===== src/rtl/noc_pkg.sv =====
// Shared types for the network interface: flit layout, coordinate width and TX FSM states.
package noc_pkg;

  localparam int COORD_W   = 4;
  localparam int PAYLOAD_W = 8;
  localparam int FLIT_W    = PAYLOAD_W + 2 * COORD_W;

  typedef struct packed {
    logic [PAYLOAD_W-1:0] payload;
    logic [COORD_W-1:0]   dest_x;
    logic [COORD_W-1:0]   dest_y;
  } flit_t;

  typedef enum logic [1:0] {
    TX_IDLE,
    TX_SEND,
    TX_STALL
  } tx_state_t;

  function automatic flit_t make_flit(input logic [COORD_W-1:0]   x,
                                      input logic [COORD_W-1:0]   y,
                                      input logic [PAYLOAD_W-1:0] p);
    flit_t f;
    f.payload = p;
    f.dest_x  = x;
    f.dest_y  = y;
    return f;
  endfunction

endpackage


===== src/rtl/nic_rx_fifo.sv =====
// Show-ahead receive FIFO; the caller gates push so a write to a full FIFO only lands alongside a pop.
module nic_rx_fifo #(
  parameter int DEPTH = 4,
  parameter int WIDTH = 16
) (
  input  logic                       clk,
  input  logic                       rst,
  input  logic                       push,
  input  logic                       pop,
  input  logic [WIDTH-1:0]           wdata,
  output logic [WIDTH-1:0]           rdata,
  output logic                       full,
  output logic                       empty,
  output logic [$clog2(DEPTH+1)-1:0] count
);

  localparam int PW = $clog2(DEPTH);
  localparam int CW = $clog2(DEPTH + 1);
  localparam logic [CW-1:0] FULL_LVL = CW'(DEPTH);

  logic [WIDTH-1:0] mem [DEPTH];
  logic [PW-1:0]    wr_ptr;
  logic [PW-1:0]    rd_ptr;

  always_ff @(posedge clk or negedge rst) begin
    if (!rst) begin
      wr_ptr <= '0;
      rd_ptr <= '0;
      count  <= '0;
    end else begin
      if (push) wr_ptr <= wr_ptr + 1'b1;
      if (pop)  rd_ptr <= rd_ptr + 1'b1;
      case ({push, pop})
        2'b10:   count <= count + 1'b1;
        2'b01:   count <= count - 1'b1;
        default: ;
      endcase
    end
  end

  // Storage needs no reset: the pointers and count define what is valid.
  always_ff @(posedge clk) begin
    if (push) mem[wr_ptr] <= wdata;
  end

  assign rdata = mem[rd_ptr];
  assign full  = (count == FULL_LVL);
  assign empty = (count == '0);

endmodule


===== src/rtl/noc_nic.sv =====
// Network interface: credit-based flit TX toward the router and a show-ahead RX buffer toward the host.
// Optional traffic counters are built only when NOC_NIC_STATS_EN is defined.
//
// state    | meaning
// TX_IDLE  | no request pending; accept when a credit is held
// TX_SEND  | registered flit on tx_data_o with tx_enable_o high, one credit consumed
// TX_STALL | request refused for lack of credit; waiting for a returned credit
module noc_nic
  import noc_pkg::*;
#(
  parameter int XCOORD  = 0,
  parameter int YCOORD  = 0,
  parameter int CREDITS = 4,
  parameter int RXDEPTH = 4
) (
  input  logic        clk,
  input  logic        rst,
  output logic [15:0] tx_data_o,
  output logic        tx_enable_o,
  input  logic        tx_credit_i,
  input  logic [15:0] rx_data_i,
  input  logic        rx_enable_i,
  output logic        rx_credit_o,
  input  logic        host_req_i,
  input  logic [3:0]  host_dest_x_i,
  input  logic [3:0]  host_dest_y_i,
  input  logic [7:0]  host_payload_i,
  output logic        host_ack_o,
  output logic        host_rx_valid_o,
  output logic [15:0] host_rx_data_o,
  input  logic        host_rx_ready_i,
  output logic        err_overflow_o,
  output logic        err_misroute_o,
  output logic [15:0] tx_count_o,
  output logic [15:0] rx_count_o
);

  localparam int CRW = $clog2(CREDITS + 1);
  localparam logic [CRW:0]         CRED_MAX = (CRW+1)'(CREDITS);
  localparam logic [COORD_W-1:0]   MY_X     = COORD_W'(XCOORD);
  localparam logic [COORD_W-1:0]   MY_Y     = COORD_W'(YCOORD);

  tx_state_t      state;
  logic [CRW-1:0] credits;
  logic [CRW:0]   cred_net;
  logic           cred_ovf;
  logic           sending;
  logic           ack_raw;

  logic                         rx_push;
  logic                         rx_pop;
  logic                         rx_full;
  logic                         rx_empty;
  logic [$clog2(RXDEPTH+1)-1:0] rx_level;
  logic                         rx_drop;
  logic                         rx_misaddr;

  assign sending = (state == TX_SEND);

  // One extra bit so a return at full credit is visible as overflow.
  always_comb begin
    cred_net = {1'b0, credits} + (CRW+1)'(tx_credit_i) - (CRW+1)'(sending);
    cred_ovf = (cred_net > CRED_MAX);
    ack_raw  = 1'b0;
    case (state)
      TX_IDLE: ack_raw = host_req_i && (credits != '0);
      default: ack_raw = host_req_i && (cred_net != '0);
    endcase
  end

  assign host_ack_o = rst & ack_raw;

  always_ff @(posedge clk or negedge rst) begin
    if (!rst) begin
      state       <= TX_IDLE;
      credits     <= CRW'(CREDITS);
      tx_data_o   <= '0;
      tx_enable_o <= 1'b0;
    end else begin
      tx_enable_o <= ack_raw;
      if (ack_raw) tx_data_o <= make_flit(host_dest_x_i, host_dest_y_i, host_payload_i);
      credits <= cred_ovf ? CRED_MAX[CRW-1:0] : cred_net[CRW-1:0];
      case (state)
        TX_IDLE:  state <= ack_raw ? TX_SEND : (host_req_i ? TX_STALL : TX_IDLE);
        TX_SEND:  state <= ack_raw ? TX_SEND : (host_req_i ? TX_STALL : TX_IDLE);
        TX_STALL: state <= ack_raw ? TX_SEND : (host_req_i ? TX_STALL : TX_IDLE);
        default:  state <= TX_IDLE;
      endcase
    end
  end

  assign rx_pop     = host_rx_ready_i && !rx_empty;
  assign rx_push    = rx_enable_i && (!rx_full || rx_pop);
  assign rx_drop    = rx_enable_i && rx_full && !rx_pop;
  assign rx_misaddr = rx_enable_i &&
                      ((rx_data_i[7:4] != MY_X) || (rx_data_i[3:0] != MY_Y));

  nic_rx_fifo #(
    .DEPTH (RXDEPTH),
    .WIDTH (FLIT_W)
  ) u_rx_fifo (
    .clk   (clk),
    .rst   (rst),
    .push  (rx_push),
    .pop   (rx_pop),
    .wdata (rx_data_i),
    .rdata (host_rx_data_o),
    .full  (rx_full),
    .empty (rx_empty),
    .count (rx_level)
  );

  assign host_rx_valid_o = (rx_level != '0);

  always_ff @(posedge clk or negedge rst) begin
    if (!rst) begin
      rx_credit_o    <= 1'b0;
      err_overflow_o <= 1'b0;
      err_misroute_o <= 1'b0;
    end else begin
      rx_credit_o <= rx_pop;
      if (cred_ovf || rx_drop) err_overflow_o <= 1'b1;
      if (rx_misaddr)          err_misroute_o <= 1'b1;
    end
  end

`ifdef NOC_NIC_STATS_EN
  logic [15:0] tx_cnt;
  logic [15:0] rx_cnt;

  always_ff @(posedge clk or negedge rst) begin
    if (!rst) begin
      tx_cnt <= '0;
      rx_cnt <= '0;
    end else begin
      if (tx_enable_o) tx_cnt <= tx_cnt + 16'd1;
      if (rx_push)     rx_cnt <= rx_cnt + 16'd1;
    end
  end

  assign tx_count_o = tx_cnt;
  assign rx_count_o = rx_cnt;
`else
  assign tx_count_o = '0;
  assign rx_count_o = '0;
`endif

endmodule

===== config.mk =====
export PLATFORM = ihp-sg13g2
export DESIGN_NAME = noc_nic
export DESIGN_NICKNAME = d
export VERILOG_FILES = /design/src/rtl/noc_pkg.sv /design/src/rtl/nic_rx_fifo.sv /design/src/rtl/noc_nic.sv
export SDC_FILE = /design/constraint.sdc
export NUM_CORES = 1
export LEC_CHECK = 0
export BUFFER_PORTS_ARGS = -buffer_cell sg13g2_buf_1
export CAP_MARGIN = 20
export CORE_ASPECT_RATIO = 0.75
export CORE_MARGIN = 25
export CORE_UTILIZATION = 25
export CTS_CLUSTER_DIAMETER = 120
export DETAILED_ROUTE_END_ITERATION = 12
export GPL_ROUTABILITY_DRIVEN = 0
export SLEW_MARGIN = 20
export SYNTH_ARGS = -nofsm -noshare
export SYNTH_HDL_FRONTEND = slang
export SYNTH_SLANG_ARGS = --single-unit

===== constraint.sdc =====
create_clock -name clk -period 3.32 [get_ports clk]
set_clock_uncertainty 0.05 [all_clocks]
set_input_delay 0.332 -clock clk [delete_from_list [all_inputs] [get_ports clk]]
set_output_delay 0.332 -clock clk [all_outputs]
set_load 0.05 [all_outputs]

==> results.py, run 1 <==
metrics = {
    "clocking": {
        "clock_sinks": 96,
        "clk_latency_ns": 0.29,
        "htreeDepth": 4,
        "ctsResizeCount": 0,
        "cts_hold_buf": 0,
        "clkTransAtPathRegs_ns": 0.03,
        "cts_buffers": 17,
        "cts-root-buf": "buf_8",
        "cts_tree": "done",
        "cts_setup_buffers": 0,
        "cts_buffer_depth": 2,
    },
    "global_routing": {
        "grt_max_degree": 17,
        "grt_usage": 0.0422,
        "antenna_found_initial": 0,
        "grt_pass1_wl_um": 28000,
        "grt_pass1_vias": 3871,
        "overflow": 0,
    },
    "power_and_ir_drop": {
        "peakVddDrop_uv": 7720,
        "powerDensity_nw_per_um2": 519,
        "leakagePower_nw": 1630,
    },
    "logic_synthesis": {
        "synth_flop_cell": "dfrbpq_1",
        "yosys_warnings": 1,
        "ys_seq_area_frac": 0.509,
        "synth_most_common_cell": "dfrbpq_1",
        "ys_ff_latch": 96,
        "synthCells": 461,
        "synth_cell_types": 36,
        "synth_top_cell_area_share": 0.509,
        "synthTopCellsByCount": "96 x dfrbpq_1, 67 x mux2_1, 39 x buf_1, 39 x nand2_1, 35 x and2_1",
        "synthesis.area_um2": 9240,
        "synth.avg_cell_area_um2": 20.0,
        "yosys-top-cells-area": "dfrbpq_1 51%, mux2_1 13%, mux4_1 6.6%, and2_1 3.4%, buf_1 3.1%",
        "synth_area_leader_cell": "dfrbpq_1",
    },
    "sta": {
        "period_minus_slack_ns": 1.95,
        "final-hold-violation-count": 0,
        "max-slew-margin-rel": 0.838,
        "rsz0062_at_grt": "false",
        "setup_viol": 0,
        "hold_ws_ns": 0.224,
        "max_freq_ghz": 0.513,
        "worst_slack_ns": 1.37,
        "fin_crit_sh": 0.587,
        "drv_slew": 0,
        "worst_slew_pin_slew_ns": 0.405,
        "drv_fanout": 1,
        "tns_ns": 0,
    },
    "worst_hold_path": {
        "hold_class": "in2reg",
        "holdPathStages": 2,
    },
    "final_layout": {
        "seq_area_um2": 4700,
        "nNetsFinal": 656,
        "drive_gt1_frac": 0.0406,
        "layoutNonFillerInstCount": 616,
        "area_growth_pct": 16.3,
        "final_util": 0.299,
        "multi_input_area_um2": 3750,
        "fillers": 2364,
        "antennaDiodeCount": 0,
    },
    "setup_path": {
        "rr_worst_depth": 6,
        "arrival_ns": 1.57,
        "crit_type": "reg2out",
        "crit_fanout": 8,
        "required_ns": 2.94,
        "start_kind": "flop",
        "crit_path_end_kind": "output port",
    },
    "floorplanning": {
        "floorplan.initialDensity": 0.257,
        "design.core.area_um2": 36000,
        "die_area_um2": 58900,
        "tap_cells": 0,
        "num_rows": 43,
        "die_w_um": 272,
        "die_h_um": 217,
        "pin_count": 108,
    },
    "run_status": {
        "status": "finished, violations left",
        "violations": "fanout limit",
    },
    "job": {
        "max_cap_viol_count": 0,
    },
    "detailed_routing": {
        "vias_per_cell": 5.66,
        "routed-via-count": 3486,
        "route.metal4.wl_um": 80,
        "wl_um": 18300,
        "ant_nets": 0,
        "metal3_length_um": 8690,
        "post-route-drc-count": 0,
        "drt_iter0_drc": 118,
        "drt_first_pass_iters": 4,
        "wl_per_cell_um": 29.7,
        "wirelength_metal2_um": 9550,
    },
    "place": {
        "dp_cells": 599,
        "pre_cts_ws_ns": 1.42,
        "io_buffers": 75,
        "dp.final_hpwl_um": 14700,
    },
}
area by class of cell:
| class | instances | share of cell area |
|---|---|---|
| Multi-Input combinational cell | 288 | 0.349 |
| Timing Repair Buffer | 110 | 0.0743 |
| Inverter | 9 | 0.00473 |
| Clock buffer | 17 | 0.0697 |
| Tie cell | 96 | 0.0648 |
| Sequential cell | 96 | 0.437 |
sequential cells by signal (all words and copies together) (netlist names), 2 cells and up:
register,flops
u_rx_fifo.rd_ptr,2
tx_data_o,16
u_rx_fifo.count,3
u_rx_fifo.wr_ptr,2
u_rx_fifo.mem,64
credits,3
state,2
where the power goes:
| group | total (mW) | switching (mW) | internal, mW |
|---|---|---|---|
| combinational | 1.93 | 1.14 | 0.794 |
| sequential | 2.57 | 0.246 | 2.33 |
| clock | 1.07 | 0.347 | 0.721 |
routing by layer:
layer	part of all wire	track usage	vias to the layer above
Metal4	0.0044	0	0
Metal3	0.47	0.0741	12
Metal5	0	0	-
Metal2	0.52	0.0965	1581
Metal1	-	-	1893
worst max-delay path, stage by stage, from the launching register on:
cell	delay, ns
dfrbpq_1	0.22
nor2b_1	0.38
nor2_2	0.15
o21ai_1	0.17
and3_1	0.15
buf_1	0.21
worst paths after layout:
| path | from | end | slack (ns) |
|---|---|---|---|
| worst max-delay path | state[0]$_DFF_PN0_ | host_ack_o | 1.37 |
| worst min-delay path | rx_data_i[14] | u_rx_fifo.mem[2][14]$_DFFE_PP_ | 0.22 |
| worst max register to register | u_rx_fifo.count[1]$_DFFE_PN0P_ | u_rx_fifo.mem[1][7]$_DFFE_PP_ | 1.63 |
| worst min register to register | err_misroute_o$_DFFE_PN0P_ | err_misroute_o$_DFFE_PN0P_ | 0.26 |
| max in group asynchronous | rst | u_rx_fifo.count[1]$_DFFE_PN0P_ | 2.39 |
| min in group asynchronous | rst | tx_enable_o$_DFF_PN0_ | 0.29 |
cell usage in the layout (no fill, tap or decap), drive strengths merged:
cell type  count
a21o           1
a21oi          9
a221oi         2
a22oi         16
and2          35
and3           1
buf          127
dfrbpq        96
inv            9
mux2          67
mux4          16
nand2         40
nand2b         5
nand3          7
nand3b         2
nand4         17
nor2           6
nor2b          3
nor3           7
nor4           2
o21ai         29
or2           19
tiehi         64
tielo         32
xnor2          2
xor2           2
metrics by stage:
step	total power [mW]	cell area, um2
final	5.58	10800
after global routing	5.86	10800
after detailed placement	4.56	10000
after global placement	4.54	10000
after floorplan	4.16	9920
after CTS	5.65	10800
cell families (layout without fill, tap and decap cells):
logic type,after synthesis,count (layout),synth area share
AOI/OAI and AO/OA,57,57,0.0612
xor gates and xnor gates,4,4,0.00628
buffers and inverters,75,136,0.0835
DFF,96,96,0.509
muxes,83,83,0.198
other,2,96,0.00157
and+or+nand+nor,144,144,0.141
Power figures use the tool's default switching activity.
==> run 2, diff against run 1 <==
==> constraint.sdc (replaced) <==
create_clock -name clk -period 1.7 [get_ports clk]
set_clock_uncertainty 0.05 [all_clocks]
set_input_delay 0.17 -clock clk [delete_from_list [all_inputs] [get_ports clk]]
set_output_delay 0.17 -clock clk [all_outputs]
set_load 0.05 [all_outputs]
==> results.py, run 2 (synthesis gave the netlist of run 1 again) <==
metrics = {
    "run_status": {
        "status": "finished, violations left",
        "violations": "fanout limit",
    },
    "clocking": {
        "cts-root-buf": "buf_8",
        "cts_hold_buf": 0,
        "clk_latency_ns": 0.29,
        "cts_setup_buffers": 0,
        "htreeDepth": 4,
        "ctsResizeCount": 0,
        "cts_buffer_depth": 2,
        "clock_sinks": 96,
        "clkTransAtPathRegs_ns": 0.03,
        "cts_tree": "done",
        "cts_buffers": 17,
    },
    "final_layout": {
        "final_cell_mix": "97 x buf_1, 96 x dfrbpq_1, 67 x mux2_1",
        "drive_gt1_frac": 0.0692,
        "layoutNonFillerInstCount": 621,
        "antennaDiodeCount": 0,
        "area_growth_pct": 18.8,
        "nNetsFinal": 661,
        "fillers": 2357,
        "reg.largest.list": "u_rx_fifo.mem: 64 flops, tx_data_o: 16 flops",
        "layout_commonest_cell": "buf_1",
        "regMostFlops": "u_rx_fifo.mem",
        "largest_register_ffs": 64,
        "fin_area_um2": 11000,
    },
    "setup_path": {
        "crit_path_end_kind": "flop",
        "crit_type": "reg2reg",
        "required_ns": 1.83,
        "start_kind": "flop",
        "crit_fanout": 8,
        "arrival_ns": 1.65,
    },
    "floorplanning": {
        "floorplan.initialDensity": 0.257,
        "pin_count": 108,
        "tap_cells": 0,
        "num_rows": 43,
        "die_area_um2": 58900,
        "die_h_um": 217,
        "die_w_um": 272,
        "design.core.area_um2": 36000,
    },
    "detailed_routing": {
        "routed-via-count": 3438,
        "drt_iter0_drc": 223,
        "drt_first_pass_iters": 4,
        "vias_per_cell": 5.54,
        "wl_um": 18400,
        "ant_nets": 0,
        "post-route-drc-count": 0,
        "wl_per_cell_um": 29.6,
    },
    "sta": {
        "setup_viol": 0,
        "max-slew-margin-rel": 0.844,
        "worst_slew_pin_slew_ns": 0.391,
        "max_freq_ghz": 0.656,
        "rsz0062_at_grt": "false",
        "period_minus_slack_ns": 1.52,
        "tns_ns": 0,
        "fin_crit_sh": 0.896,
        "drv_fanout": 1,
        "final-hold-violation-count": 0,
        "hold_ws_ns": 0.0570,
        "drv_slew": 0,
    },
    "place": {
        "place_area_um2": 10200,
        "io_buffers": 75,
        "dp.final_hpwl_um": 14800,
        "dp_cells": 604,
    },
    "power_and_ir_drop": {
        "pwr-share-clk": 0.184,
        "peakVddDrop_uv": 9390,
        "pwr-share-seq": 0.446,
        "comb_power_share": 0.369,
        "swShare": 0.304,
        "leakagePower_nw": 1620,
        "p_int_mw": 7.83,
        "p_switching_mw": 3.42,
        "powerDensity_nw_per_um2": 1030,
    },
    "global_routing": {
        "grt_pass1_vias": 3727,
        "overflow": 0,
        "grt_usage": 0.0418,
        "grt_pass1_wl_um": 27600,
        "grt_max_degree": 17,
        "antenna_found_initial": 0,
    },
    "worst_hold_path": {
        "hold_class": "in2reg",
    },
    "job": {
        "max_cap_viol_count": 0,
    },
}
==> run 2: layout make-up <==
type | count | area [um2] | share of cell area
clock buffers | 17 | 749 | 0.0683
flip-flops and latches | 96 | 4700 | 0.429
multi-input cells | 288 | 3750 | 0.342
tie cells | 96 | 697 | 0.0635
repair buffers | 115 | 1020 | 0.0932
inverters | 9 | 50.8 | 0.00463
==> run 2: critical path, stage by stage, from the launching register on <==
cell and delay (ns):
dfrbpq_1 0.23, or2_1 0.14, o21ai_1 0.33, nand3b_1 0.21, buf_1 0.23, mux2_1 0.21
==> run 2: per-stage QoR <==
stage / setup WS (ns) / total power [mW] / util
floorplan: 0.494 / 8.13 / -
finish: 0.176 / 11.3 / 0.305
global placement: 0.167 / 9.23 / 0.284
CTS: 0.152 / 11.4 / 0.305
global route: 0.0577 / 11.8 / 0.305
detailed placement: 0.105 / 9.29 / 0.284
==> run 2: per-layer routing <==
layer   track usage  wire (um)  vias up
Metal1            -          -     1895
Metal3       0.0707       8330       36
Metal5            0          0        -
Metal2       0.0990       9930     1507
Metal4            0        120        0
==> run 2: power by group through the flow <==
stage	clock network [mW]	logic [mW]	registers [mW]
2_1_floorplan	0	2.96	5.17
3_3_place_gp	0	4.17	5.05
3_5_place_dp	0	4.22	5.07
4_1_cts	2.13	4.23	5.04
5_1_grt	2.21	4.47	5.13
6_report	2.08	4.16	5.02
==> run 2: final timing paths <==
path | startpoint | end | slack (ns) | depth (start not counted)
max in group asynchronous | rst | u_rx_fifo.wr_ptr[0]$_DFFE_PN0P_ | 0.94 | 3
min | rx_data_i[10] | u_rx_fifo.mem[1][10]$_DFFE_PP_ | 0.06 | 2
max reg2reg | u_rx_fifo.count[1]$_DFFE_PN0P_ | u_rx_fifo.mem[0][2]$_DFFE_PP_ | 0.18 | 5
max | u_rx_fifo.count[1]$_DFFE_PN0P_ | u_rx_fifo.mem[0][2]$_DFFE_PP_ | 0.18 | 5
min reg2reg | err_misroute_o$_DFFE_PN0P_ | err_misroute_o$_DFFE_PN0P_ | 0.26 | 1
min in group asynchronous | rst | tx_data_o[6]$_DFFE_PN0P_ | 0.19 | 1
==> run 3, diff against run 2 <==
--- a/config.mk
+++ b/config.mk
@@ -9,10 +9,11 @@
 export CAP_MARGIN = 20
 export CORE_ASPECT_RATIO = 0.75
 export CORE_MARGIN = 25
-export CORE_UTILIZATION = 25
+export CORE_UTILIZATION = 48
 export CTS_CLUSTER_DIAMETER = 120
 export DETAILED_ROUTE_END_ITERATION = 12
 export GPL_ROUTABILITY_DRIVEN = 0
+export PLACE_DENSITY = 0.75
 export SLEW_MARGIN = 20
 export SYNTH_ARGS = -nofsm -noshare
 export SYNTH_HDL_FRONTEND = slang
==> results.py, run 3 (synthesis gave the netlist of run 1 again) <==
metrics = {
    "setup_path": {
        "regToRegStartpoint": "u_rx_fifo.count[1]$_DFFE_PN0P_",
        "required_ns": 1.48,
        "cp_num_buf_inv": 3,
        "crit_type": "reg2out",
        "arrival_ns": 1.36,
        "start_kind": "flop",
        "crit_path_top_delay_cell": "dfrbpq_1",
        "crit_fanout": 8,
        "cp_top_family": "buffers and inverters",
        "startpoint": "u_rx_fifo.rd_ptr[0]$_DFFE_PN0P_",
        "crit_path_end_kind": "output port",
        "slowest_delay_ns": 0.29,
        "crit_chain": "buf_8, buf_4, mux4_1, buf_1",
    },
    "final_layout": {
        "area_growth_pct": 18.4,
        "final_util": 0.586,
        "seq_area_um2": 4700,
        "multi_input_area_um2": 3750,
        "fillers": 923,
        "reg.largest.list": "u_rx_fifo.mem: 64 flops, tx_data_o: 16 flops",
        "layout_commonest_cell": "buf_1",
        "drive_gt1_frac": 0.0579,
        "regMostFlops": "u_rx_fifo.mem",
        "fin_area_um2": 10900,
        "nNetsFinal": 662,
        "largest_register_ffs": 64,
        "final_cell_mix": "105 x buf_1, 96 x dfrbpq_1, 67 x mux2_1",
        "antennaDiodeCount": 0,
    },
    "sta": {
        "rsz0062_at_grt": "false",
        "period_minus_slack_ns": 1.58,
        "drv_fanout": 1,
        "max-slew-margin-rel": 0.880,
        "final-hold-violation-count": 0,
        "worst_slack_ns": 0.116,
        "setup_viol": 0,
        "max_freq_ghz": 0.631,
        "tns_ns": 0,
        "fin_crit_sh": 0.932,
        "hold_ws_ns": 0.0123,
        "drv_slew": 0,
        "worst_slew_pin_slew_ns": 0.302,
    },
    "worst_hold_path": {
        "hold_start": "host_req_i",
        "hold_class": "in2reg",
    },
    "place": {
        "pre_cts_ws_ns": 0.268,
        "place_area_um2": 10200,
        "io_buffers": 75,
        "dp.final_hpwl_um": 13900,
    },
    "detailed_routing": {
        "post-route-drc-count": 0,
        "routed-via-count": 3645,
        "drt_first_pass_iters": 4,
        "wl_per_cell_um": 28.3,
        "wl_um": 17600,
        "drt_iter0_drc": 209,
        "ant_nets": 0,
        "vias_per_cell": 5.86,
    },
    "floorplanning": {
        "die_h_um": 170,
        "num_rows": 31,
        "design.core.area_um2": 18700,
        "pin_count": 108,
        "die_area_um2": 35800,
        "floorplan.initialDensity": 0.495,
        "die_w_um": 210,
        "tap_cells": 0,
    },
    "run_status": {
        "status": "finished, violations left",
        "violations": "fanout limit",
    },
    "clocking": {
        "clk_latency_ns": 0.30,
        "htreeDepth": 4,
        "cts_buffer_depth": 2,
        "ctsResizeCount": 0,
        "cts_buffers": 17,
        "cts-root-buf": "buf_8",
        "clock_sinks": 96,
        "cts_setup_buffers": 0,
        "cts_hold_buf": 0,
        "clkTransAtPathRegs_ns": 0.03,
        "cts_tree": "done",
    },
    "global_routing": {
        "overflow": 0,
        "antenna_found_initial": 0,
        "grt_pass1_wl_um": 27100,
        "grt_usage": 0.0664,
        "grt_pass1_vias": 3879,
        "grt_max_degree": 17,
    },
    "power_and_ir_drop": {
        "leakagePower_nw": 562,
        "powerDensity_nw_per_um2": 1020,
        "peakVddDrop_uv": 12100,
    },
    "job": {
        "max_cap_viol_count": 0,
    },
}
[run 3: metrics by stage]
| step | power (mW) | cells |
|---|---|---|
| global route | 11.7 | 622 |
| detailed placement | 9.17 | 605 |
| CTS | 11.3 | 622 |
| finish | 11.2 | 622 |
| global placement | 9.05 | 605 |
| floorplan | 8.13 | 555 |
[run 3: cell type report]
| cell class | count | share of cell area |
|---|---|---|
| tie cells | 96 | 0.0637 |
| inverters | 9 | 0.00464 |
| repair buffers | 116 | 0.0904 |
| flip-flops and latches | 96 | 0.430 |
| clock buffers | 17 | 0.0685 |
| multi-input cells | 288 | 0.343 |
[run 3: routing by layer]
layer / wire length [um] / vias to the layer above / GRT usage
Metal1: - / 1912 / -
Metal2: 8940 / 1655 / 0.160
Metal3: 8270 / 78 / 0.110
Metal4: 418 / 0 / 0.000744
Metal5: 0 / - / 0
[run 3: worst register-to-register path, delay by kind of cell (launching register included)]
family | cells | stage delay (ns)
flops | 1 | 0.25
buf+inv | 2 | 0.42
compound gates | 1 | 0.10
simple gates | 2 | 0.23
mux | 1 | 0.23
[run 3: final timing paths]
path | end | slack, ns | cells past startpoint
worst max-delay path | host_rx_data_o[14] | 0.12 | 4
worst min-delay path | tx_enable_o$_DFF_PN0_ | 0.01 | 2
worst max register to register | u_rx_fifo.mem[1][15]$_DFFE_PP_ | 0.29 | 6
worst min register to register | err_misroute_o$_DFFE_PN0P_ | 0.27 | 1
max in group asynchronous | u_rx_fifo.count[1]$_DFFE_PN0P_ | 1.01 | 3
min in group asynchronous | tx_data_o[7]$_DFFE_PN0P_ | 0.16 | 1
[run 3: power by group]
group          switching, mW  internal, mW  total [mW]
registers              0.479          4.55        5.03
clock network          0.659          1.41        2.07
logic                   2.30          1.81        4.10
total                   3.43          7.76        11.2
